This run uses the ASAP7 PDK with modified .lib files. The gates' delay, capacitance and power values were changed, so the results differ from those of the original ASAP7. The other PDK files (.lef, .gds, wire RC) are unchanged.

$ cat config.mk
export PLATFORM = asap7
export DESIGN_NAME = crc_lut_engine_flat
export DESIGN_NICKNAME = d
export VERILOG_FILES = /design/src/rtl/crc_pkg.sv /design/src/rtl/crc_lut_engine_if.sv /design/src/rtl/crc_byte_step.sv /design/src/rtl/crc_lut_engine.sv /design/src/flat_wrapper.sv
export SDC_FILE = /design/constraint.sdc
export NUM_CORES = 1
export LEC_CHECK = 0
export BC_NLDM_LIB_FILES = /design/modified/asap7sc7p5t_AO_RVT_FF_nldm_211120.lib /design/modified/asap7sc7p5t_INVBUF_RVT_FF_nldm_220122.lib /design/modified/asap7sc7p5t_OA_RVT_FF_nldm_211120.lib /design/modified/asap7sc7p5t_SIMPLE_RVT_FF_nldm_211120.lib /design/modified/asap7sc7p5t_SEQ_RVT_FF_nldm_220123.lib
export BUFFER_PORTS_ARGS = -buffer_cell BUFx2_ASAP7_75t_R
export CAP_MARGIN = 30
export CORE_ASPECT_RATIO = 0.8
export CORE_MARGIN = 1
export CORE_UTILIZATION = 55
export CORNER = BC
export CTS_BUF_LIST = BUFx8_ASAP7_75t_R
export CTS_CLUSTER_SIZE = 8
export DETAILED_ROUTE_END_ITERATION = 10
export PLACE_DENSITY_LB_ADDON = 0.15
export SETUP_SLACK_MARGIN = 10.0
export SLEW_MARGIN = 10
export SYNTH_ARGS = -nofsm -noshare
export SYNTH_HDL_FRONTEND = slang
export SYNTH_HIERARCHICAL = 1
export SYNTH_MINIMUM_KEEP_SIZE = 0
export SYNTH_SLANG_ARGS = --single-unit
$ cat constraint.sdc
# times in ps, capacitances in fF
create_clock -name clk -period 321 [get_ports clk]
set_input_delay 48.15 -clock clk [delete_from_list [all_inputs] [get_ports clk]]
set_output_delay 48.15 -clock clk [all_outputs]
set_load 2 [all_outputs]
$ cat src/rtl/crc_pkg.sv
// rtl/crc_pkg.sv - shared widths, CRC word type and engine state encoding
package crc_pkg;
    localparam int CRC_W     = 32;
    localparam int BYTE_W    = 8;
    localparam int TAB_ABITS = 8;

    typedef logic [CRC_W-1:0] crc_t;

    typedef enum logic [1:0] {
        IDLE = 2'd0,
        BUSY = 2'd1,
        DONE = 2'd2
    } crc_state_t;
endpackage

$ cat src/rtl/crc_lut_engine_if.sv
// rtl/crc_lut_engine_if.sv - word input stream, table port and result port of the CRC engine
interface crc_lut_engine_if;
    import crc_pkg::*;

    logic        s_valid;
    logic        s_ready;
    logic [31:0] s_data;
    logic [2:0]  s_nbytes;
    logic        s_sof;
    logic        s_eof;
    crc_t        tab_addr;
    crc_t        tab_rdata;
    logic        m_valid;
    logic        m_ready;
    crc_t        m_crc;

    modport master (
        output s_valid, s_data, s_nbytes, s_sof, s_eof, tab_rdata, m_ready,
        input  s_ready, tab_addr, m_valid, m_crc
    );

    modport slave (
        input  s_valid, s_data, s_nbytes, s_sof, s_eof, tab_rdata, m_ready,
        output s_ready, tab_addr, m_valid, m_crc
    );
endinterface

$ cat src/rtl/crc_byte_step.sv
// rtl/crc_byte_step.sv - one table-driven CRC-32 byte update (MSB-first, combinational)
module crc_byte_step
    import crc_pkg::*;
(
    input  crc_t              crc_i,
    input  logic [BYTE_W-1:0] byte_i,
    input  crc_t              tab_rdata_i,
    output crc_t              tab_addr_o,
    output crc_t              next_crc_o
);
    assign tab_addr_o = {{(CRC_W-TAB_ABITS){1'b0}}, crc_i[CRC_W-1 -: BYTE_W] ^ byte_i};
    assign next_crc_o = {crc_i[CRC_W-BYTE_W-1:0], {BYTE_W{1'b0}}} ^ tab_rdata_i;
endmodule

$ cat src/rtl/crc_lut_engine.sv
// rtl/crc_lut_engine.sv - byte-serial CRC-32 engine folding 1-4 bytes per word via an external table
module crc_lut_engine
    import crc_pkg::*;
#(
    parameter crc_t CRC_INIT   = 32'h0000_0000,
    parameter crc_t CRC_XOROUT = 32'h0000_0000
) (
    input  logic             clk,
    input  logic             rst,
    crc_lut_engine_if.slave  bus
);
    crc_state_t        state_q, state_d;
    crc_t              crc_q, crc_d;
    logic [31:0]       data_q, data_d;
    logic [2:0]        nb_q, nb_d;
    logic [1:0]        idx_q, idx_d;
    logic              eof_q, eof_d;

    logic [BYTE_W-1:0] cur_byte;
    logic [2:0]        nb_in;
    logic              last_byte;
    logic              accept;
    crc_t              step_addr;
    crc_t              step_crc;

    always_comb begin
        cur_byte = data_q[31:24];
        case (idx_q)
            2'd0: cur_byte = data_q[31:24];
            2'd1: cur_byte = data_q[23:16];
            2'd2: cur_byte = data_q[15:8];
            2'd3: cur_byte = data_q[7:0];
            default: cur_byte = data_q[31:24];
        endcase
    end

    crc_byte_step u_step (
        .crc_i       (crc_q),
        .byte_i      (cur_byte),
        .tab_rdata_i (bus.tab_rdata),
        .tab_addr_o  (step_addr),
        .next_crc_o  (step_crc)
    );

    assign nb_in     = (bus.s_nbytes > 3'd4) ? 3'd4 : bus.s_nbytes;
    // nb_q is 1..4 in BUSY; a count of 4 wraps to 0 in two bits, so minus one lands on index 3.
    assign last_byte = (idx_q == (nb_q[1:0] - 2'd1));

    assign bus.s_ready  = (state_q == IDLE) && !rst;
    assign accept       = bus.s_valid && bus.s_ready;
    assign bus.m_valid  = (state_q == DONE);
    assign bus.m_crc    = (state_q == DONE) ? (crc_q ^ CRC_XOROUT) : '0;
    assign bus.tab_addr = (state_q == BUSY) ? step_addr : '0;

    always_comb begin
        state_d = state_q;
        crc_d   = crc_q;
        data_d  = data_q;
        nb_d    = nb_q;
        idx_d   = idx_q;
        eof_d   = eof_q;
        case (state_q)
            IDLE: begin
                if (accept) begin
                    data_d = bus.s_data;
                    nb_d   = nb_in;
                    eof_d  = bus.s_eof;
                    idx_d  = 2'd0;
                    if (bus.s_sof) begin
                        crc_d = CRC_INIT;
                    end
                    if (nb_in != 3'd0) begin
                        state_d = BUSY;
                    end else if (bus.s_eof) begin
                        state_d = DONE;
                    end
                end
            end
            BUSY: begin
                crc_d = step_crc;
                idx_d = idx_q + 2'd1;
                if (last_byte) begin
                    state_d = eof_q ? DONE : IDLE;
                end
            end
            DONE: begin
                if (bus.m_ready) begin
                    crc_d   = CRC_INIT;
                    state_d = IDLE;
                end
            end
            default: state_d = IDLE;
        endcase
    end

    always_ff @(posedge clk) begin
        if (rst) begin
            state_q <= IDLE;
            crc_q   <= CRC_INIT;
            data_q  <= '0;
            nb_q    <= '0;
            idx_q   <= '0;
            eof_q   <= 1'b0;
        end else begin
            state_q <= state_d;
            crc_q   <= crc_d;
            data_q  <= data_d;
            nb_q    <= nb_d;
            idx_q   <= idx_d;
            eof_q   <= eof_d;
        end
    end
endmodule

$ cat src/flat_wrapper.sv
// flat-port wrapper written by rule: the top's interface ports become plain ports
module crc_lut_engine_flat import crc_pkg::*;
#(
    parameter crc_t CRC_INIT   = 32'h0000_0000,
    parameter crc_t CRC_XOROUT = 32'h0000_0000
)
  (clk, rst, bus_s_valid, bus_s_data, bus_s_nbytes, bus_s_sof, bus_s_eof, bus_tab_rdata, bus_m_ready, bus_s_ready, bus_tab_addr, bus_m_valid, bus_m_crc);
  crc_lut_engine_if bus_i ();
  input  logic clk;
  input  logic rst;
  input wire logic [$bits(bus_i.s_valid)-1:0] bus_s_valid;
  input wire logic [$bits(bus_i.s_data)-1:0] bus_s_data;
  input wire logic [$bits(bus_i.s_nbytes)-1:0] bus_s_nbytes;
  input wire logic [$bits(bus_i.s_sof)-1:0] bus_s_sof;
  input wire logic [$bits(bus_i.s_eof)-1:0] bus_s_eof;
  input wire logic [$bits(bus_i.tab_rdata)-1:0] bus_tab_rdata;
  input wire logic [$bits(bus_i.m_ready)-1:0] bus_m_ready;
  output wire logic [$bits(bus_i.s_ready)-1:0] bus_s_ready;
  output wire logic [$bits(bus_i.tab_addr)-1:0] bus_tab_addr;
  output wire logic [$bits(bus_i.m_valid)-1:0] bus_m_valid;
  output wire logic [$bits(bus_i.m_crc)-1:0] bus_m_crc;
  assign bus_i.s_valid = bus_s_valid;
  assign bus_i.s_data = bus_s_data;
  assign bus_i.s_nbytes = bus_s_nbytes;
  assign bus_i.s_sof = bus_s_sof;
  assign bus_i.s_eof = bus_s_eof;
  assign bus_i.tab_rdata = bus_tab_rdata;
  assign bus_i.m_ready = bus_m_ready;
  assign bus_s_ready = bus_i.s_ready;
  assign bus_tab_addr = bus_i.tab_addr;
  assign bus_m_valid = bus_i.m_valid;
  assign bus_m_crc = bus_i.m_crc;
  crc_lut_engine #(.CRC_INIT(CRC_INIT), .CRC_XOROUT(CRC_XOROUT)) u_core (.clk(clk), .rst(rst), .bus(bus_i));
endmodule
$ cat asap7_excerpts/config.mk
# Excerpt of asap7/config.mk
# The design's config.mk overrides what is set with ?=.
export DONT_USE_CELLS          = *x1p*_ASAP7* *xp*_ASAP7*
export DONT_USE_CELLS          += SDF* ICG*
export PLACE_DENSITY ?= 0.60
export MIN_ROUTING_LAYER       ?= M2
export MIN_CLK_ROUTING_LAYER   ?= M4
export MAX_ROUTING_LAYER       ?= M7
$ cat asap7_excerpts/tech.lef
# Excerpt of asap7/lef/asap7_tech_1x_201209.lef
LAYER M2
  TYPE ROUTING ;
  DIRECTION HORIZONTAL ;
  WIDTH 0.018 ;
  PITCH 0.045 0.036 ;
END M2
LAYER M3
  TYPE ROUTING ;
  DIRECTION VERTICAL ;
  PITCH 0.036 ;
  WIDTH 0.018 ;
END M3
LAYER M4
  TYPE ROUTING ;
  DIRECTION HORIZONTAL ;
  PITCH 0.048 ;
  WIDTH 0.024 ;
END M4
LAYER M5
  TYPE ROUTING ;
  DIRECTION VERTICAL ;
  PITCH 0.048 ;
  WIDTH 0.024 ;
END M5
LAYER M6
  TYPE ROUTING ;
  DIRECTION HORIZONTAL ;
  PITCH 0.064 ;
  WIDTH 0.032 ;
END M6
LAYER M7
  TYPE ROUTING ;
  DIRECTION VERTICAL ;
  PITCH 0.064 ;
  WIDTH 0.032 ;
  TYPE ROUTING ;
  DIRECTION VERTICAL ;
END M7
# Excerpt of asap7/lef/asap7sc7p5t_28_R_1x_220121a.lef
SITE asap7sc7p5t
  CLASS CORE ;
  SIZE 0.054 BY 0.270 ;
END asap7sc7p5t
$ cat asap7_excerpts/setRC.tcl
# Excerpt of asap7/setRC.tcl
# Resistance in kohm and capacitance in fF, per um of wire. Final timing uses extracted values instead.
set_layer_rc -layer M2 -resistance 4.62311E-02 -capacitance 1.84542E-01
set_layer_rc -layer M3 -resistance 3.63251E-02 -capacitance 1.53955E-01
set_layer_rc -layer M4 -resistance 2.03083E-02 -capacitance 1.89434E-01
set_layer_rc -layer M5 -resistance 1.93005E-02 -capacitance 1.71593E-01
set_layer_rc -layer M6 -resistance 1.18619E-02 -capacitance 1.76146E-01
set_layer_rc -layer M7 -resistance 1.25311E-02 -capacitance 1.47030E-01
set_wire_rc -signal -resistance 3.23151E-02 -capacitance 1.73323E-01
set_wire_rc -clock -resistance 5.13971E-02 -capacitance 1.44549E-01
$ cat asap7_excerpts/modified/cells.lib
/* modified .lib (not the original values) */
/* Excerpt of the modified library that the flow read. It holds, for a selection of cell families,
   the type with the most instances after synthesis. Some cells of the worst setup path after layout
   are included. Delay tables are given for some arcs of that path, cut to the rows and columns near
   its slews and loads. Where several tables fit an arc's edges, the slowest sets its delay; tables
   that set no delay on this path are left out. The other tables are samples, cut to their first
   index points. All files have the units and conditions of the first. Other cells, attributes and
   tables are omitted. */
/* /design/modified/asap7sc7p5t_AO_RVT_FF_nldm_211120.lib (modified) */
library (asap7sc7p5t_AO_RVT_FF_nldm_211120) {
  delay_model : table_lookup;
  capacitive_load_unit (1,ff);
  leakage_power_unit : "1pW";
  time_unit : "1ps";
  voltage_unit : "1V";
  nom_voltage : 0.77;
  lu_table_template (delay_template_7x7_x1) {
    variable_1 : input_net_transition;
    variable_2 : total_output_net_capacitance;
  }
  cell (AO21x1_ASAP7_75t_R) {
    area : 0.08748;
    pin (Y) {
      direction : output;
      function : "(A1 * A2) + (B)";
      timing () {
        related_pin : "B";
        timing_sense : positive_unate;
        timing_type : combinational;
        when : "(!A1 * A2)";
        cell_fall (delay_template_7x7_x1) {
          index_1 ("5, 10");
          index_2 ("1.44, 2.88, 5.76");
          values ( \
            "13.2201, 16.1402, 21.4671", \
            "14.0798, 16.9913, 22.3264" \
          );
        }
      }
    }
    pin (A1) {
      direction : input;
      capacitance : 0.657208;
    }
    pin (A2) {
      direction : input;
      capacitance : 0.672223;
    }
    pin (B) {
      direction : input;
      capacitance : 0.672531;
    }
  }
  cell (AOI21x1_ASAP7_75t_R) {
    area : 0.11664;
    leakage_power () {
      value : 178.552;
    }
    pin (Y) {
      direction : output;
      function : "(!A1 * !B) + (!A2 * !B)";
    }
    pin (A1) {
      direction : input;
      capacitance : 1.31418;
    }
    pin (A2) {
      direction : input;
      capacitance : 1.15516;
    }
    pin (B) {
      direction : input;
      capacitance : 1.31612;
    }
  }
}
/* /design/modified/asap7sc7p5t_INVBUF_RVT_FF_nldm_220122.lib (modified) */
library (asap7sc7p5t_INVBUF_RVT_FF_nldm_211120) {
  lu_table_template (delay_template_7x7_x1) {
    variable_1 : input_net_transition;
    variable_2 : total_output_net_capacitance;
  }
  cell (BUFx12f_ASAP7_75t_R) {
    area : 0.26244;
    pin (Y) {
      direction : output;
      function : "A";
      timing () {
        related_pin : "A";
        timing_sense : positive_unate;
        timing_type : combinational;
        cell_rise (delay_template_7x7_x1) {
          index_1 ("20, 40, 80");
          index_2 ("11.52, 23.04, 46.08");
          values ( \
            "17.1254, 20.2543, 25.9462", \
            "20.4633, 23.645, 29.3785", \
            "24.8249, 28.0511, 33.7669" \
          );
        }
      }
    }
    pin (A) {
      direction : input;
      capacitance : 2.70582;
    }
  }
  cell (BUFx2_ASAP7_75t_R) {
    area : 0.0729;
    leakage_power () {
      value : 151.343;
    }
    pin (Y) {
      direction : output;
      function : "A";
    }
    pin (A) {
      direction : input;
      capacitance : 0.600124;
    }
  }
  cell (INVx1_ASAP7_75t_R) {
    area : 0.04374;
    leakage_power () {
      value : 44.6842;
    }
    pin (Y) {
      direction : output;
      function : "!A";
      timing () {
        related_pin : "A";
        timing_sense : negative_unate;
        timing_type : combinational;
        cell_rise (delay_template_7x7_x1) {
          index_1 ("5, 10, 20");
          index_2 ("0.72, 1.44");
          values ( \
            "4.83918, 6.67921", \
            "6.21629, 8.24607", \
            "8.16516, 10.8613" \
          );
        }
      }
    }
    pin (A) {
      direction : input;
      capacitance : 0.574321;
    }
  }
}
/* /design/modified/asap7sc7p5t_OA_RVT_FF_nldm_211120.lib (modified) */
library (asap7sc7p5t_OA_RVT_FF_nldm_211120) {
  lu_table_template (delay_template_7x7_x1) {
    variable_1 : input_net_transition;
    variable_2 : total_output_net_capacitance;
  }
  cell (OA211x2_ASAP7_75t_R) {
    area : 0.11664;
    pin (Y) {
      direction : output;
      function : "(A1 * B * C) + (A2 * B * C)";
      timing () {
        related_pin : "B";
        timing_sense : positive_unate;
        timing_type : combinational;
        when : "(A1 * A2 * C)";
        cell_fall (delay_template_7x7_x1) {
          index_1 ("5, 10");
          index_2 ("1.44, 2.88, 5.76");
          values ( \
            "17.8996, 19.9149, 23.116", \
            "19.0081, 21.0211, 24.2296" \
          );
        }
      }
    }
    pin (A1) {
      direction : input;
      capacitance : 0.660223;
    }
    pin (A2) {
      direction : input;
      capacitance : 0.695911;
    }
    pin (B) {
      direction : input;
      capacitance : 0.533161;
    }
    pin (C) {
      direction : input;
      capacitance : 0.545658;
    }
  }
  cell (OA21x2_ASAP7_75t_R) {
    area : 0.10206;
    leakage_power () {
      value : 258.097;
    }
    pin (Y) {
      direction : output;
      function : "(A1 * B) + (A2 * B)";
    }
    pin (A1) {
      direction : input;
      capacitance : 0.754396;
    }
    pin (A2) {
      direction : input;
      capacitance : 0.791158;
    }
    pin (B) {
      direction : input;
      capacitance : 0.776312;
    }
  }
}
/* /design/modified/asap7sc7p5t_SIMPLE_RVT_FF_nldm_211120.lib (modified) */
library (asap7sc7p5t_SIMPLE_RVT_FF_nldm_250407) {
  lu_table_template (delay_template_7x7) {
    variable_1 : input_net_transition;
    variable_2 : total_output_net_capacitance;
  }
  power_lut_template (power_template_7x7) {
    variable_1 : input_transition_time;
    variable_2 : total_output_net_capacitance;
  }
  cell (AND3x1_ASAP7_75t_R) {
    area : 0.08748;
    cell_leakage_power : 112.844;
    leakage_power () {
      value : 112.844;
    }
    pin (Y) {
      direction : output;
      function : "(A * B * C)";
      timing () {
        related_pin : "C";
        timing_sense : positive_unate;
        timing_type : combinational;
        cell_fall (delay_template_7x7) {
          index_1 ("5, 10");
          index_2 ("0.72, 1.44, 2.88");
          values ( \
            "6.73868, 7.89131, 9.97436", \
            "7.73059, 8.88168, 10.9691" \
          );
        }
      }
      internal_power () {
        related_pin : "C";
        rise_power (power_template_7x7) {
          index_1 ("5, 10, 20");
          index_2 ("0.72, 1.44");
          values ( \
            "0.387474, 0.397996", \
            "0.376048, 0.386457", \
            "0.365448, 0.372257" \
          );
        }
      }
    }
    pin (A) {
      direction : input;
      capacitance : 0.705588;
    }
    pin (B) {
      direction : input;
      capacitance : 0.661443;
    }
    pin (C) {
      direction : input;
      capacitance : 0.69705;
    }
  }
  cell (NAND2x1_ASAP7_75t_R) {
    area : 0.08748;
    cell_leakage_power : 193.51;
    leakage_power () {
      value : 193.51;
    }
    pin (Y) {
      direction : output;
      function : "(!A) + (!B)";
      timing () {
        related_pin : "B";
        timing_sense : negative_unate;
        timing_type : combinational;
        cell_fall (delay_template_7x7) {
          index_1 ("20, 40, 80");
          index_2 ("0.72, 1.44");
          values ( \
            "4.89221, 6.47314", \
            "5.859, 7.98064", \
            "6.82006, 9.56098" \
          );
        }
      }
    }
    pin (A) {
      direction : input;
      capacitance : 1.29478;
    }
    pin (B) {
      direction : input;
      capacitance : 1.29666;
    }
  }
  cell (NOR2x1_ASAP7_75t_R) {
    area : 0.08748;
    cell_leakage_power : 73.3966;
    leakage_power () {
      value : 73.3966;
    }
    pin (Y) {
      direction : output;
      function : "(!A * !B)";
      timing () {
        related_pin : "A";
        timing_sense : negative_unate;
        timing_type : combinational;
        cell_rise (delay_template_7x7) {
          index_1 ("5, 10");
          index_2 ("0.72, 1.44, 2.88");
          values ( \
            "4.39324, 5.61638, 8.0087", \
            "5.18236, 6.44454, 8.84883" \
          );
        }
      }
    }
    pin (A) {
      direction : input;
      capacitance : 1.1766;
    }
    pin (B) {
      direction : input;
      capacitance : 1.19253;
    }
  }
  cell (OR4x1_ASAP7_75t_R) {
    area : 0.10206;
    cell_leakage_power : 143.409;
    leakage_power () {
      value : 143.409;
    }
    pin (Y) {
      direction : output;
      function : "(A) + (B) + (C) + (D)";
      timing () {
        related_pin : "A";
        timing_sense : positive_unate;
        timing_type : combinational;
        cell_rise (delay_template_7x7) {
          index_1 ("5, 10");
          index_2 ("0.72, 1.44");
          values ( \
            "7.65252, 9.23256", \
            "8.74593, 10.3279" \
          );
        }
      }
    }
    pin (A) {
      direction : input;
      capacitance : 0.584668;
    }
    pin (B) {
      direction : input;
      capacitance : 0.546144;
    }
    pin (C) {
      direction : input;
      capacitance : 0.544977;
    }
    pin (D) {
      direction : input;
      capacitance : 0.561094;
    }
  }
  cell (TIELOx1_ASAP7_75t_R) {
    area : 0.04374;
    cell_leakage_power : 1.80223;
    leakage_power () {
      value : 1.80223;
    }
    pin (L) {
      direction : output;
      function : "0";
    }
  }
  cell (XOR2x1_ASAP7_75t_R) {
    area : 0.17496;
    cell_leakage_power : 401.833;
    leakage_power () {
      value : 401.833;
    }
    pin (Y) {
      direction : output;
      function : "(A * !B) + (!A * B)";
      timing () {
        related_pin : "B";
        timing_sense : positive_unate;
        timing_type : combinational;
        when : "!A";
        cell_fall (delay_template_7x7) {
          index_1 ("5, 10");
          index_2 ("0.72, 1.44");
          values ( \
            "13.5588, 14.7971", \
            "14.794, 16.0198" \
          );
        }
      }
      internal_power () {
        related_pin : "B";
        rise_power (power_template_7x7) {
          index_1 ("5, 10");
          index_2 ("0.72, 1.44, 2.88");
          values ( \
            "1.01127, 1.03207, 1.05163", \
            "0.987185, 1.00691, 1.02979" \
          );
        }
      }
    }
    pin (A) {
      direction : input;
      capacitance : 1.76847;
    }
    pin (B) {
      direction : input;
      capacitance : 1.7648;
    }
  }
}
/* /design/modified/asap7sc7p5t_SEQ_RVT_FF_nldm_220123.lib (modified) */
library (asap7sc7p5t_SEQ_RVT_FF_nldm_220123) {
  lu_table_template (delay_template_7x7) {
    variable_1 : input_net_transition;
    variable_2 : total_output_net_capacitance;
  }
  power_lut_template (passive_power_template_7x1) {
    variable_1 : input_transition_time;
  }
  cell (DFFHQNx1_ASAP7_75t_R) {
    area : 0.2916;
    leakage_power () {
      value : 195.907;
    }
    pin (QN) {
      direction : output;
      function : "IQN";
      timing () {
        related_pin : "CLK";
        timing_sense : non_unate;
        timing_type : rising_edge;
        cell_rise (delay_template_7x7) {
          index_1 ("10, 20, 40");
          index_2 ("11.52, 23.04");
          values ( \
            "35.974, 51.7793", \
            "37.3078, 53.118", \
            "39.2363, 55.0488" \
          );
        }
      }
    }
    pin (CLK) {
      direction : input;
      capacitance : 0.422828;
      internal_power () {
        when : "(!D * !QN)";
        fall_power (passive_power_template_7x1) {
          index_1 ("5, 10");
          values ( \
            "0.518256, 0.514073" \
          );
        }
      }
    }
    pin (D) {
      direction : input;
      capacitance : 0.503293;
    }
    ff (IQN,IQNN) {
      clocked_on : "CLK";
      next_state : "!D";
    }
  }
}
The following results are with the modified .lib, not the original.
---- The excerpt's cells in the synthesized netlist ----
instances and area
  library cell      number  total area (µm²)
  AND3x1            86      7.523
  DFFHQNx1          71      20.704
  BUFx2             69      5.030
  INVx1             53      2.318
  NAND2x1           45      3.937
  AOI21x1           34      3.966
  AO21x1            34      2.974
  XOR2x1            32      5.599
  OA21x2            20      2.041
  NOR2x1            11      0.962
  OA211x2           9       1.050
  OR4x1             2       0.204
  BUFx12f           1       0.262
  TIELOx1           1       0.044
  other types (13)  80      10.148
  all cells         548     66.762

---- Cell delays on the worst setup path of the routed design ----
With extracted wires. A load is pins plus wire; the timer also models wire resistance, so a delay can differ from the table's value at that load.
launch
  path type ............................... reg2out
  launch clock arrival .................... 38.8 ps
arc by arc
  library cell  arc      edges       wire delay to the input (ps)  slew at the input (ps)  fanout  output load (fF)  arc delay (ps)
  DFFHQNx1      CLK->QN  rise->rise  0.0                           11.2                    15      16.75             42.5
  BUFx12f       A->Y     rise->rise  0.4                           57.4                    20      20.88             23.3
  NAND2x1       B->Y     rise->fall  4.8                           23.0                    1       0.60              4.7
  OA211x2       B->Y     fall->fall  0.0                           6.0                     1       0.76              17.1
  AO21x1        B->Y     fall->fall  0.1                           6.7                     1       1.73              14.1
  XOR2x1        B->Y     fall->fall  0.1                           9.9                     1       0.75              14.8
  AND3x1        C->Y     fall->fall  0.1                           8.5                     1       0.67              7.3
  BUFx2         A->Y     fall->fall  0.1                           4.9                     1       2.45              14.2
at the end point
  data arrival time ....................... 183.0 ps
  required time ........................... 272.9 ps
  slack ................................... 89.8 ps

The following results are with the modified .lib, not the original.
==> summary.txt <==
Critical path
  – Delay-heaviest family, CP: flip-flops
  – WS Path Type: reg -> out
  – Worst path max stage delay: 43 ps
  – Worst Setup Start Kind: register
  – Buf/Inv on CP: 2
  – Slowest-stage cell, CP: DFFHQNx1
  – Crit path DAT: 183 ps
  – Cell Chain, Critical Path: BUFx12f, NAND2x1, OA211x2, AO21x1, XOR2x1, AND3x1, BUFx2
  – Crit. End Element: primary output
  – Worst Path Required: 273 ps
  – Crit path max fanout: 20

GRT
  – Tot GR Track Use: 0.1012
  – Global-route wire length before repair: 2200 um
  – GR Overflow Total: 0
  – Largest net degree at the start of global routing: 71
  – Vias in the first global route: 4,437

Final layout
  – # diodes: 0
  – Cell area after layout: 74.07 um2
  – Fraction of layout cells with a size suffix above 1: 0.2786
  – Commonest non-fill, non-tap cell in the layout: BUFx2
  – Net count, final: 689
  – Most frequent cells in the layout: BUFx2, AND3x1, DFFHQNx1
  – # fillers: 688
  – Area Overhead vs Synth: 10.94%

Yosys
  – Post-synthesis sequential area ratio: 0.3101
  – Syn Area/Cell: 0.1218 um2
  – Synthesis-stage register bit count: 71
  – YS warnings: 34
  – Post-Synthesis Cells: 548
  – Distinct cells, synth: 27
  – Synth Cell Area: 66.76 um2

Clock tree
  – # clock sinks: 71
  – Later-pin clock latency in the skew report: 39 ps
  – CTS clock-pin slew for the worst setup and hold paths: 11 ps
  – Hold-fix buffers, CTS: 0
  – Inserted Clock Buffers: 9
  – Max H-tree Level: 3
  – Setup bufs post-CTS: 0
  – CTS Root Cell: BUFx8
  – CTS tree: done
  – Post-cts repair resize count: 0
  – Worst-case clock buffer depth: 2

Placement
  – Port buffer count: 114
  – Hpwl dp: 1004 um
  – Dpl cell area: 71.89 um2
  – Gp weighted congestion: 0.5420

Floorplan
  – Die H: 11.85 um
  – Die area: 169.7 um2
  – Core area: 119.1 um2
  – IO Count: 139
  – Die width: 14.32 um
  – Row count: 36
  – Initial Utilization: 0.5603

STA
  – Crit path time final: 231.2 ps
  – Fin. Hold Viols: 0
  – Slew margin rel.: 0.5467
  – Unrepaired setup endpoints after global routing: false
  – Max Transition Viols Final: 0
  – Worst-margin pin slew: 145.1 ps
  – Setup tns final: 0 ps
  – Setup Viol. Count Final: 0
  – FMAX: 4325 MHz
  – Final period util: 0.7202
  – Clock Skew: 1.954 ps

Drt
  – Overall routed net length: 1395 um
  – WL/cell: 2.013 um
  – Vias after detailed routing: 4,869
  – DR vias/cell: 7.026
  – Detailed Routing Iterations Pass 1: 5
  – 1st-iter DRT viols: 221
  – Remaining DRCs: 0
  – Final ANT Viol Nets: 0

Run
  – Maxcap violations: 0

Power
  – Pleak: 85.72 nW
  – Power Dens Cells: 10,690 nW/um2
  – Worst vdd ir: 3.087 mV

Worst hold path
  – Hold WC Path Type: in -> reg

Status
  – Status: finished clean
## where the power goes
group / total (mW) / internal (mW) / switching, mW
Sequential: 0.288 / 0.265 / 0.0232
Combinational: 0.215 / 0.0944 / 0.120
Clock: 0.289 / 0.167 / 0.123
## layer usage
layer	vias to the layer above	wire [um]	global-route usage
M2	2433	544	0.2585
M3	467	579	0.1716
M4	75	212	0.03735
M7	-	0	0
M6	0	0	0
M5	0	58	0.03072
M1	1894	-	-
## state kept, by name (all words and copies together), names as in the netlist
| register | cells |
|---|---|
| u_core/eof_q | 1 |
| u_core/data_q | 32 |
| u_core/crc_q | 32 |
| u_core/state_q | 2 |
| u_core/nb_q | 2 |
| u_core/idx_q | 2 |
## cell usage after synthesis (all sizes together)
cell type   n  area, um2
OR3         2     0.1750
TIELO       1    0.04374
OAI22       1     0.1458
NOR2       11     0.9623
XOR2       33      5.759
OA21       20      2.041
BUF        86      6.984
OA211       9      1.050
OR4         2     0.2041
AND3       86      7.523
AND4        2     0.2041
AND2        3     0.3208
AO31        2     0.4666
INV        56      2.493
NOR3        1     0.1604
OAI21      17      1.983
AO21       34      2.974
AO221      32      4.666
DFFHQN     71      20.70
NAND2      45      3.937
AOI21      34      3.966
## metrics by stage
stage               hold WS [ps]  setup slack, ps  cells    util  power (mW)
CTS                        22.93            90.84    693  0.6216      0.7945
detailed placement         27.82            132.7    677  0.6034      0.5084
finish                     23.56            89.80    693  0.6216      0.7921
global route               21.90            85.71    693  0.6216      0.8163
floorplan                  26.91            145.5    571       -      0.4881
global placement           27.73            130.1    676  0.6012      0.5044
## path summary, 6_finish.rpt
check,cells after the start,slack (ps),from,endpoint
max,7,90,u_core/idx_q[0]$_SDFFE_PP0P_,bus_tab_addr[4]
max reg2reg,5,132,u_core/state_q[1]$_SDFFE_PP0P_,u_core/data_q[0]$_SDFFE_PP0P_
min,2,24,bus_s_data[25],u_core/data_q[25]$_SDFFE_PP0P_
min reg2reg,2,28,u_core/data_q[22]$_SDFFE_PP0P_,u_core/data_q[22]$_SDFFE_PP0P_
## cells by family (layout without fill, tap and decap cells)
group	count (synthesis)	count (layout)	share of synthesized area
simple gates	152	152	0.2020
compound gates	149	149	0.2590
buf+inv	142	192	0.1420
flops	71	71	0.3101
xor+xnor	33	33	0.08626
other cells	1	24	0.0006552
## cell type report
class / count / area (um2) / share of cell area
Tie cell: 24 / 1.050 / 0.01417
Inverter: 56 / 2.493 / 0.03366
Tap cell: 72 / 2.100 / 0.02835
Clock inverter: 7 / 0.5978 / 0.008071
Multi-Input combinational cell: 334 / 36.54 / 0.4933
Sequential cell: 71 / 20.70 / 0.2795
Clock buffer: 9 / 1.575 / 0.02126
Timing Repair Buffer: 120 / 9.010 / 0.1217
Note: power is estimated with default switching activity, not from simulation.
